### config.mk
export PLATFORM = asap7
export DESIGN_NAME = scl180_sparecell_monitor
export DESIGN_NICKNAME = d
export VERILOG_FILES = /design/src/rtl/scl180_spare_pkg.sv /design/src/rtl/scl180_sync2.sv /design/src/rtl/scl180_sparecell_monitor.sv
export SDC_FILE = /design/constraint.sdc
export NUM_CORES = 1
export LEC_CHECK = 0
export BUFFER_PORTS_ARGS = -buffer_cell BUFx2_ASAP7_75t_R
export CORE_MARGIN = 1
export CORE_UTILIZATION = 40
export CORNER = BC
export DETAILED_ROUTE_END_ITERATION = 8
export GPL_TIMING_DRIVEN = 1
export PLACE_DENSITY_LB_ADDON = 0.3
export SLEW_MARGIN = 30
export SYNTH_ARGS = -nofsm -noshare
export SYNTH_HDL_FRONTEND = slang
export SYNTH_HIERARCHICAL = 1
export SYNTH_MINIMUM_KEEP_SIZE = 0
export SYNTH_SLANG_ARGS = --single-unit
### constraint.sdc
# times in ps, capacitances in fF
create_clock -name wb_clk_i -period 227 [get_ports wb_clk_i]
set_input_delay 22.7 -clock wb_clk_i [delete_from_list [all_inputs] [get_ports wb_clk_i]]
set_output_delay 22.7 -clock wb_clk_i [all_outputs]
set_load 1 [all_outputs]
### src/rtl/scl180_spare_pkg.sv
// rtl/scl180_spare_pkg.sv - shared types and constants for the spare-cell monitor
package scl180_spare_pkg;

    typedef enum logic [1:0] {
        IDLE,
        WAIT,
        SAMPLE,
        DONE
    } state_t;

    localparam int DCNT_W = 4;
    localparam int FCNT_W = 8;
    localparam logic [FCNT_W-1:0] FCNT_MAX = 8'd255;

endpackage

### src/rtl/scl180_sync2.sv
// rtl/scl180_sync2.sv - parameterized-width two-flop synchronizer
module scl180_sync2 #(
    parameter int WIDTH = 1
) (
    input  logic             clk,
    input  logic             rst,
    input  logic [WIDTH-1:0] d,
    output logic [WIDTH-1:0] q
);

    logic [WIDTH-1:0] meta;

    // Two-stage capture of asynchronous inputs; both stages clear to 0.
    always_ff @(posedge clk or posedge rst) begin
        if (rst) begin
            meta <= '0;
            q    <= '0;
        end else begin
            meta <= d;
            q    <= meta;
        end
    end

endmodule

### src/rtl/scl180_sparecell_monitor.sv
// rtl/scl180_sparecell_monitor.sv - round-robin debounced stuck-high monitor for spare-cell LO ties
module scl180_sparecell_monitor
    import scl180_spare_pkg::*;
#(
    parameter int NUM_SPARE = 4,
    parameter int DEBOUNCE  = 3,
    parameter int SCAN_DIV  = 16
) (
    input  logic                 wb_clk_i,
    input  logic                 wb_rst_i,
    input  logic                 enable_i,
    input  logic                 clr_i,
    input  logic [NUM_SPARE-1:0] irq_mask_i,
    input  logic [NUM_SPARE-1:0] spare_lo_i,
    output logic [NUM_SPARE-1:0] fault_o,
    output logic [FCNT_W-1:0]    fault_cnt_o,
    output logic                 irq_o,
    output logic                 scan_done_o
);

    localparam int IDX_W  = (NUM_SPARE > 1) ? $clog2(NUM_SPARE) : 1;
    localparam int TICK_W = $clog2(SCAN_DIV);

    localparam logic [IDX_W-1:0]  IDX_LAST  = IDX_W'(NUM_SPARE - 1);
    localparam logic [TICK_W-1:0] TICK_LAST = TICK_W'(SCAN_DIV - 1);
    localparam logic [DCNT_W-1:0] DB_FULL   = DCNT_W'(DEBOUNCE);
    localparam logic [DCNT_W-1:0] DB_EDGE   = DCNT_W'(DEBOUNCE - 1);

    state_t              state, state_nx;
    logic [TICK_W-1:0]   tick, tick_nx;
    logic [IDX_W-1:0]    idx, idx_nx;
    logic [NUM_SPARE-1:0] s;
    logic [DCNT_W-1:0]   dcnt [NUM_SPARE];

    logic                sample_en;
    logic                s_cur;
    logic                set_evt;

    scl180_sync2 #(
        .WIDTH(NUM_SPARE)
    ) u_sync (
        .clk(wb_clk_i),
        .rst(wb_rst_i),
        .d  (spare_lo_i),
        .q  (s)
    );

    assign sample_en   = (state == SAMPLE);
    assign s_cur       = s[idx];
    assign set_evt     = sample_en && s_cur && (dcnt[idx] == DB_EDGE);
    assign scan_done_o = (state == DONE);

    // Scan sequencer state, tick counter and spare index registers.
    always_ff @(posedge wb_clk_i or posedge wb_rst_i) begin
        if (wb_rst_i) begin
            state <= IDLE;
            tick  <= '0;
            idx   <= '0;
        end else begin
            state <= state_nx;
            tick  <= tick_nx;
            idx   <= idx_nx;
        end
    end

    // Next-state: wait SCAN_DIV ticks, visit each spare once, pulse done; disable forces IDLE.
    always_comb begin
        state_nx = state;
        tick_nx  = tick;
        idx_nx   = idx;
        case (state)
            IDLE: begin
                tick_nx = '0;
                idx_nx  = '0;
                if (enable_i) state_nx = WAIT;
            end
            WAIT: begin
                if (tick == TICK_LAST) begin
                    tick_nx  = '0;
                    idx_nx   = '0;
                    state_nx = SAMPLE;
                end else begin
                    tick_nx = tick + 1'b1;
                end
            end
            SAMPLE: begin
                if (idx == IDX_LAST) state_nx = DONE;
                else                 idx_nx   = idx + 1'b1;
            end
            DONE: begin
                tick_nx  = '0;
                state_nx = WAIT;
            end
            default: state_nx = IDLE;
        endcase
        if (!enable_i) begin
            state_nx = IDLE;
            tick_nx  = '0;
            idx_nx   = '0;
        end
    end

    // Debounce the sampled spare and latch sticky faults; clear has priority over a same-cycle event.
    always_ff @(posedge wb_clk_i or posedge wb_rst_i) begin
        if (wb_rst_i) begin
            for (int i = 0; i < NUM_SPARE; i++) dcnt[i] <= '0;
            fault_o     <= '0;
            fault_cnt_o <= '0;
        end else if (clr_i) begin
            for (int i = 0; i < NUM_SPARE; i++) dcnt[i] <= '0;
            fault_o     <= '0;
            fault_cnt_o <= '0;
        end else if (sample_en) begin
            if (!s_cur)                 dcnt[idx] <= '0;
            else if (dcnt[idx] < DB_FULL) dcnt[idx] <= dcnt[idx] + 1'b1;
            if (set_evt) begin
                fault_o[idx] <= 1'b1;
                if (!fault_o[idx] && (fault_cnt_o != FCNT_MAX))
                    fault_cnt_o <= fault_cnt_o + 1'b1;
            end
        end
    end

    // Interrupt is the masked fault summary, registered.
    always_ff @(posedge wb_clk_i or posedge wb_rst_i) begin
        if (wb_rst_i) irq_o <= 1'b0;
        else          irq_o <= |(fault_o & irq_mask_i);
    end

endmodule

==> impl_metrics.json, run 1 <==
{
  "status": "finished with violations",
  "violations": "setup timing",
  "syn_avg_cell_area_sq_um": 0.147,
  "numCtsBuffers": 5,
  "route.detailed.drc": 0,
  "wl_m4_um": 44,
  "die_h_um": 11.3,
  "cp-end-kind": "flip-flop",
  "period_share": 1.03,
  "grt_max_degree": 21,
  "postRouteAntennaNets": 0,
  "synth_warnings": 33,
  "worst_slew_pin_slew_ps": 116,
  "final_util": 0.527,
  "wire_per_inst_um": 1.49,
  "io_pins": 26,
  "syn_inst": 236,
  "htreeDepth": 2,
  "clockRootBuffer": "BUFx2",
  "crit_start": "idx[0]",
  "path_class": "reg2reg",
  "grt_pass1_vias": 2386,
  "min_path_type": "in2reg",
  "num_rows": 34,
  "vias": 2434,
  "nNetsFinal": 363,
  "critPathLaunchType": "flip-flop",
  "routed_via_density": 5.80,
  "drt_iter0_markers": 58,
  "peakVddDrop_mv": 5.13,
  "maxCapViolations": 0,
  "power_mw": 0.868,
  "max_slew_margin": 0.638,
  "cp_cell_sequence": "BUFx3 -> BUFx4f -> NAND2x1 -> OA211x2 -> OR2x2 -> OR5x1 -> BUFx6f -> OAI21x1 -> AND3x2",
  "cts.path.max_buffers": 2,
  "drt-total-wl_um": 626,
  "grt_util_all_layers": 0.0641,
  "ys_ff_latch": 45,
  "cts_tree": "built",
  "gp_congestion": 0.566,
  "cts_sinks": 45,
  "path_max_fanout": 11,
  "layout-drive-gt1-share": 0.409,
  "worst_slack_ps": -6.43,
  "power.leakage_nw": 22.6,
  "drv_slew": 0,
  "required_ps": 255,
  "syn_to_final_growth_pct": 29.0,
  "grt_pass1_wl_um": 1050,
  "seq_area_frac_synth": 0.490,
  "setup_viol": 6,
  "m3_length_um": 339,
  "r2r-start": "idx[0]",
  "post-dp-hpwl_um": 485,
  "cpMaxStageDelayCell": "DFFASRHQNx1",
  "design.die.area_sq_um": 128,
  "dp_slack_ps": -2.38,
  "critPathMaxStageDelay_ps": 47,
  "n_antenna_cell": 0,
  "arrival_ps": 262,
  "wl_m2_um": 226,
  "fp.dieW_um": 11.3,
  "rsz0062_at_grt": "true",
  "start_util": 0.408,
  "hold_violations": 0,
  "pwr_density_cell_nw_per_um2": 19300,
  "core_sq_um": 85.3,
  "grt-ovfl-total": 0,
  "synth_cell_types": 29,
  "drt-pass1-iter-count": 4,
  "worstHoldStart": "irq_mask_i[3]",
  "clock.fmax_mhz": 4280,
  "clk_pin_slew_ps": 30,
  "rrSetupSlack_ps": -6,
  "syn_area_sq_um": 34.8,
  "clock_latency_ps": 41,
  "io_buffers": 25,
  "fin_crit_ps": 233,
  "fin_skew_ps": 3.90
}
[worst max-delay path, delay by kind of cell, from the launching register on]
kind / cells / cell delay [ps]
and+or+nand+nor: 4 / 81
buffers and inverters: 3 / 55
DFF: 1 / 47
AOI/OAI and AO/OA: 2 / 37
[path summary, 6_finish.rpt]
| path | endpoint | cells past startpoint |
|---|---|---|
| max | fault_cnt_o[5] | 9 |
| min | irq_o | 3 |
| max reg2reg | fault_cnt_o[5] | 9 |
| min reg2reg | u_sync/q[0] | 1 |
| max in group asynchronous | fault_cnt_o[4] | 5 |
| min in group asynchronous | u_sync/meta[0] | 5 |
[flip-flops by register name (all words and copies together) (netlist names)]
signal       cells
dcnt            16
irq_o            1
idx              2
u_sync/q         4
tick             4
u_sync/meta      4
fault_o          4
fault_cnt_o      8
state            2
[final cells by class]
class / instances / area (sq um)
clock buffer: 7 / 0.831
clock inverter: 1 / 0.0875
fill: 455 / 40.4
inverter: 41 / 2.06
multi-input combinational: 138 / 14.8
sequential: 45 / 17.1
tap: 68 / 1.98
tie: 45 / 1.97
timing repair buffer: 75 / 6.15
[metrics by stage]
| stage | hold slack (ps) | setup TNS [ps] | cell area [sq um] | instances |
|---|---|---|---|---|
| floorplan | 11.6 | -42.6 | 36.7 | 279 |
| global placement | 23.8 | -1.93 | 42.1 | 390 |
| detailed placement | 23.9 | -8.11 | 42.1 | 390 |
| CTS | 1.03 | -29.3 | 44.6 | 417 |
| global route | 6.41 | -94.8 | 44.9 | 420 |
| finish | 7.62 | -29.1 | 44.9 | 420 |
[report_power, final]
part / internal, mW / switching, mW / total [mW]
Combinational: 0.226 / 0.223 / 0.448
Sequential: 0.211 / 0.0166 / 0.227
Clock: 0.0929 / 0.0998 / 0.193
[cell usage in the layout, fill, tap and decap left out, types with 3 or more instances in the layout]
cell / count
BUFx3: 26
NOR2x1: 12
OR2x2: 5
OAI21x1: 9
OAI22x1: 6
OR4x1: 5
AND3x1: 6
BUFx6f: 3
INVx1: 32
NAND2x1: 15
AO21x1: 4
AO32x1: 5
XNOR2x2: 4
DFFASRHQNx1: 45
AOI21x1: 6
OA211x2: 18
TIEHIx1: 45
BUFx2: 49
AND2x2: 16
OR3x1: 10
INVx3: 9
[cell usage after synthesis]
cell | count | share of area
AND2x2 | 16 | 0.040
AND3x1 | 6 | 0.015
AND3x2 | 2 | 0.0059
AO21x1 | 4 | 0.010
AO221x1 | 4 | 0.017
AO22x1 | 1 | 0.0038
AO32x1 | 5 | 0.017
AOI211x1 | 1 | 0.0050
AOI21x1 | 6 | 0.020
AOI221x1 | 1 | 0.0059
BUFx2 | 7 | 0.015
BUFx6f | 3 | 0.013
DFFASRHQNx1 | 45 | 0.49
INVx1 | 32 | 0.040
INVx3 | 9 | 0.019
NAND2x1 | 15 | 0.038
NOR2x1 | 13 | 0.033
OA211x2 | 18 | 0.060
OA21x2 | 2 | 0.0059
OA22x2 | 1 | 0.0042
OAI21x1 | 9 | 0.030
OAI22x1 | 6 | 0.025
OR2x2 | 5 | 0.013
OR3x1 | 10 | 0.025
OR4x1 | 6 | 0.018
OR5x1 | 2 | 0.0067
TIEHIx1 | 2 | 0.0025
XNOR2x1 | 1 | 0.0050
XNOR2x2 | 4 | 0.018
[cell families after synthesis]
family	after synthesis	synth area share
simple gates	75	0.194
compound gates	58	0.204
buf+inv	51	0.0863
flops	45	0.490
xor+xnor	5	0.0235
other cells	2	0.00251
[what timing repair did]
item / 4_1_cts / 5_1_grt
resized for setup: 6 / 2
endpoints found under the setup margin: 22 / 19
pin swaps: 3 / 6
hold buffers: 18 / 1
setup buffers: 1 / 2
endpoints found under the hold margin: 22 / 7
[layer usage]
| layer | vias to the layer above | part of all wire | track usage |
|---|---|---|---|
| M7 | - | 0 | 0 |
| M6 | 0 | 0 | 0 |
| M5 | 0 | 0.026 | 0.0193 |
| M4 | 17 | 0.070 | 0.0199 |
| M3 | 89 | 0.54 | 0.142 |
| M2 | 1349 | 0.36 | 0.130 |
| M1 | 979 | - | - |
Note: power is estimated with default switching activity, not from simulation.
==> run 2: changes to the inputs <==
Settings changed: REMOVE_ABC_BUFFERS set to 1.
==> run 2 against run 1 <==
Fmax is 0.92% lower. Final cell count down 0.24%. Clock power fell by 22%. Largest power group unchanged. The flow still finishes with violations (setup timing). Largest cell class unchanged. Highest routed layer unchanged. Via count shrank 0.41%. Critical endpoint unchanged.
==> impl_metrics.json, run 2 (synthesized netlist as in run 1, its figures left out) <==
{
  "fp.dieW_um": 11.3,
  "design.die.area_sq_um": 128,
  "required_ps": 256,
  "io_pins": 26,
  "grt_util_all_layers": 0.0627,
  "fin_skew_ps": 4.99,
  "path_max_fanout": 13,
  "worst_slack_ps": -8.60,
  "arrival_ps": 264,
  "post-route-cell-area_sq_um": 44.8,
  "cp-end-kind": "flip-flop",
  "period_share": 1.04,
  "route.detailed.drc": 0,
  "hold_violations": 0,
  "core_sq_um": 85.3,
  "drt_iter0_markers": 43,
  "grt-ovfl-total": 0,
  "largest_register_ffs": 16,
  "drt-total-wl_um": 619,
  "io_buffers": 25,
  "start_util": 0.408,
  "clk_pin_slew_ps": 33,
  "worst_slew_pin_slew_ps": 113,
  "fin_tns_setup_ps": -59.4,
  "num_rows": 34,
  "cts.path.max_buffers": 2,
  "layout_commonest_cell": "BUFx2",
  "drv_slew": 0,
  "postRouteAntennaNets": 0,
  "critPathMaxStageDelay_ps": 47,
  "pwr_density_cell_nw_per_um2": 18500,
  "nNetsFinal": 362,
  "layout_common_cells": "BUFx2 (49), DFFASRHQNx1 (45), TIEHIx1 (45)",
  "status": "finished with violations",
  "path_class": "reg2reg",
  "cpMaxStageDelayCell": "DFFASRHQNx1",
  "violations": "setup timing",
  "n_antenna_cell": 0,
  "routed_via_density": 5.79,
  "layout-drive-gt1-share": 0.410,
  "drt-pass1-iter-count": 3,
  "numCtsBuffers": 5,
  "placed_cell_area_sq_um": 42.2,
  "rsz0062_at_grt": "true",
  "grt_pass1_vias": 2318,
  "clock.fmax_mhz": 4240,
  "gp_congestion": 0.560,
  "whs_ps": 7.00,
  "peakVddDrop_mv": 4.50,
  "critPathLaunchType": "flip-flop",
  "grt_pass1_wl_um": 1030,
  "clock_latency_ps": 43,
  "htreeDepth": 2,
  "nFillCells": 449,
  "top_regs": "dcnt (16), fault_cnt_o (8)",
  "cts_tree": "built",
  "multi_input_area_sq_um": 14.8,
  "syn_to_final_growth_pct": 28.7,
  "regArea_sq_um": 17.1,
  "cts_sinks": 45,
  "cp_cell_sequence": "BUFx6f -> BUFx4f -> NAND2x1 -> OA211x2 -> OR3x1 -> OR5x1 -> BUFx6f -> OAI21x1 -> AND3x2",
  "max_slew_margin": 0.647,
  "path_common_cell": "BUFx6f",
  "min_path_type": "in2reg",
  "maxCapViolations": 0,
  "die_h_um": 11.3,
  "setup_viol": 12,
  "largest-register": "dcnt",
  "post-dp-hpwl_um": 475,
  "vias": 2424,
  "grt_max_degree": 22,
  "wire_per_inst_um": 1.48,
  "clockRootBuffer": "BUFx2",
  "power.leakage_nw": 22.8,
  "fin_crit_ps": 236
}
run 2: stage by stage:
stage	instances	worst slack [ps]	util	total power, mW
CTS	419	-7.02	0.523	0.820
detailed placement	390	-2.23	0.495	0.655
finish	419	-8.60	0.525	0.830
global route	419	-14.6	0.525	0.861
global placement	390	-0.896	0.495	0.653
floorplan	269	-65.8	-	0.535
run 2: cell type report:
cell class / count / share of cell area
flip-flops and latches: 45 / 0.381
clock buffers: 5 / 0.00814
inverters: 41 / 0.0459
repair buffers: 74 / 0.139
multi-input cells: 138 / 0.331
well taps: 68 / 0.0443
tie cells: 45 / 0.0440
clock inverters: 3 / 0.00651
run 2: where the power goes:
group          internal [mW]  total (mW)  switching, mW
registers              0.211       0.228         0.0171
clock network         0.0414       0.150          0.108
logic                  0.229       0.453          0.224
run 2: worst max-delay path: cells and delay by family (launching register included):
family,cells,cell delay (ps)
AND/OR/NAND/NOR,4,82
buffers and inverters,3,56
flip-flops,1,47
AO/OA/AOI/OAI,2,36
run 2: repair_timing:
action,CTS,global route
setup buffers,2,0
gates resized for setup,5,3
hold buffers,19,0
endpoints found under the setup margin,20,22
hold endpoints to repair,22,0
pin swaps,2,2
run 2: per-layer routing:
metal / track usage / part of all wire / wire, um / vias up
M7: 0 / 0 / 0 / -
M6: 0 / 0 / 0 / 0
M5: 0.0137 / 0.013 / 8 / 0
M4: 0.0215 / 0.082 / 51 / 9
M3: 0.138 / 0.53 / 328 / 91
M2: 0.131 / 0.37 / 229 / 1348
M1: - / - / - / 976
run 2: final timing paths:
kind	endpoint	startpoint	slack (ps)	cells after the start
max	fault_cnt_o[5]	idx[0]	-9	9
min	fault_o[0]	clr_i	7	3
max reg2reg	fault_cnt_o[5]	idx[0]	-9	9
min reg2reg	u_sync/q[1]	u_sync/meta[1]	36	1
max in group asynchronous	fault_o[3]	wb_rst_i	152	4
min in group asynchronous	u_sync/meta[3]	wb_rst_i	12	5
==> run 3: changes to the inputs <==
Clock period 227 ps to 270 ps, I/O delays scaled along.
==> run 3 against run 2 <==
First-iteration DRC count down 16%. Final area down 7.5%. Count of clock-buffer cells in the layout up 3. The run now ends clean. Final cell count down 7.9%. Critical path type unchanged. Sequential share of layout area up 3.1 points. Die area unchanged. Worst setup slack better by 21 ps. Critical endpoint is now fault_cnt_o[2]. Sequential power down 14%.
==> impl_metrics.json, run 3 (synthesized netlist as in run 1, its figures left out) <==
{
  "hold_violations": 0,
  "clock.fmax_mhz": 3880,
  "cts-resized-gates": 0,
  "fin_cells": 386,
  "wire_per_inst_um": 1.51,
  "cts_tree": "built",
  "hold_depth": 2,
  "drv_slew": 0,
  "top_regs": "dcnt (16), fault_cnt_o (8)",
  "path_class": "reg2reg",
  "drt-total-wl_um": 581,
  "rrSetupSlack_ps": 12,
  "grt_util_all_layers": 0.0592,
  "layout-drive-gt1-share": 0.333,
  "status": "finished clean",
  "pwr-share-comb": 0.481,
  "worst_slew_pin_slew_ps": 88.0,
  "r2r-start": "idx[0]",
  "switching_share": 0.429,
  "p_sw_mw": 0.257,
  "htreeDepth": 2,
  "nFillCells": 451,
  "grt-ovfl-total": 0,
  "fp.dieW_um": 11.3,
  "nNetsFinal": 329,
  "clock_latency_ps": 39,
  "vias": 2312,
  "clockRootBuffer": "BUFx2",
  "syn_to_final_growth_pct": 19.0,
  "postRouteAntennaNets": 0,
  "pwr-share-clk": 0.190,
  "die_h_um": 11.3,
  "required_ps": 297,
  "regArea_sq_um": 17.1,
  "gp_congestion": 0.552,
  "reg2reg_depth": 7,
  "grt_pass1_wl_um": 980,
  "pwr_density_cell_nw_per_um2": 14400,
  "layout_common_cells": "BUFx2 (45), DFFASRHQNx1 (45), TIEHIx1 (45)",
  "grt_pass1_vias": 2185,
  "grt_max_degree": 38,
  "peakVddDrop_mv": 3.73,
  "route.detailed.drc": 0,
  "setup_viol": 0,
  "maxCapViolations": 0,
  "rsz0062_at_grt": "false",
  "clk_pin_slew_ps": 28,
  "numCtsBuffers": 5,
  "multi_input_area_sq_um": 14.7,
  "design.die.area_sq_um": 128,
  "start_util": 0.408,
  "num_rows": 34,
  "n_antenna_cell": 0,
  "min_to": "fault_o[0]",
  "core_sq_um": 85.3,
  "r2r-end": "fault_cnt_o[2]",
  "dp.cells": 366,
  "arrival_ps": 285,
  "fin_tns_setup_ps": 0,
  "placed_cell_area_sq_um": 39.9,
  "grt_busiest_layer": "M2",
  "post-route-cell-area_sq_um": 41.4,
  "largest-register": "dcnt",
  "p_seq_frac": 0.329,
  "grt_use_m3": 0.120,
  "max_slew_margin": 0.725,
  "min_path_type": "in2reg",
  "period_share": 0.954,
  "cts_sinks": 45,
  "cp-end-kind": "flip-flop",
  "power.leakage_nw": 18.4,
  "fin_skew_ps": 3.48,
  "worstHoldStart": "clr_i",
  "critPathLaunchType": "flip-flop",
  "grtUsagem4": 0.0241,
  "p_int_mw": 0.341,
  "final_util": 0.486,
  "drt_iter0_markers": 36,
  "drt-pass1-iter-count": 4,
  "m2_usage": 0.135,
  "cts.path.max_buffers": 2,
  "post-dp-hpwl_um": 437,
  "fin_crit_ps": 258,
  "io_buffers": 25,
  "power_mw": 0.598,
  "io_pins": 26,
  "path_max_fanout": 31,
  "largest_register_ffs": 16,
  "routed_via_density": 5.99
}
-- run 3: changes by cell type in the layout (fill, tap and decap cells not counted), sizes merged --
cell	before	now
BUF	79	49
INV	44	41
-- run 3: power groups by stage --
stage	clock [mW]	sequential, mW	combinational, mW
finish	0.114	0.197	0.287
global route	0.124	0.199	0.302
floorplan	0	0.224	0.225
CTS	0.117	0.197	0.287
detailed placement	0	0.202	0.283
global placement	0	0.202	0.282
-- run 3: metal layers --
metal / part of all wire / wire length [um]
M2: 0.40 / 234
M3: 0.49 / 287
M4: 0.090 / 52
M5: 0.012 / 7
M6: 0 / 0
M7: 0 / 0
-- run 3: area by class of cell --
| cell class | count | area share |
|---|---|---|
| clock buffer | 8 | 0.0141 |
| multi-input combinational | 138 | 0.354 |
| inverter | 41 | 0.0496 |
| tie | 45 | 0.0475 |
| sequential | 45 | 0.412 |
| tap | 68 | 0.0479 |
| timing repair buffer | 41 | 0.0750 |
-- run 3: worst max-delay path by stage --
stage	startpoint	to	slack (ps)	cells past startpoint
floorplan	idx[0]	fault_cnt_o[5]	-23	5
global placement	idx[0]	fault_cnt_o[5]	21	7
detailed placement	idx[0]	fault_cnt_o[2]	18	7
CTS	idx[0]	fault_cnt_o[2]	13	7
global route	idx[0]	fault_cnt_o[2]	5	7
finish	idx[0]	fault_cnt_o[2]	12	7
-- run 3: critical path, stage by stage (launching register included) --
cell and delay, ps:
DFFASRHQNx1 46, BUFx6f 24, NAND2x1 8, OA211x2 27, OR5x1 40, OR5x1 58, OAI21x1 16, OA211x2 22
-- run 3: metrics by stage --
stage	setup slack [ps]	hold slack [ps]
floorplan	-22.8	15.9
global placement	21.4	28.1
detailed placement	17.6	28.1
CTS	12.9	1.33
global route	5.38	0.133
finish	12.4	1.78
-- run 3: repair_timing --
| item | in CTS | in global routing |
|---|---|---|
| setup buffers | 0 | 0 |
| hold endpoints to repair | 13 | 1 |
| hold buffers | 11 | 1 |
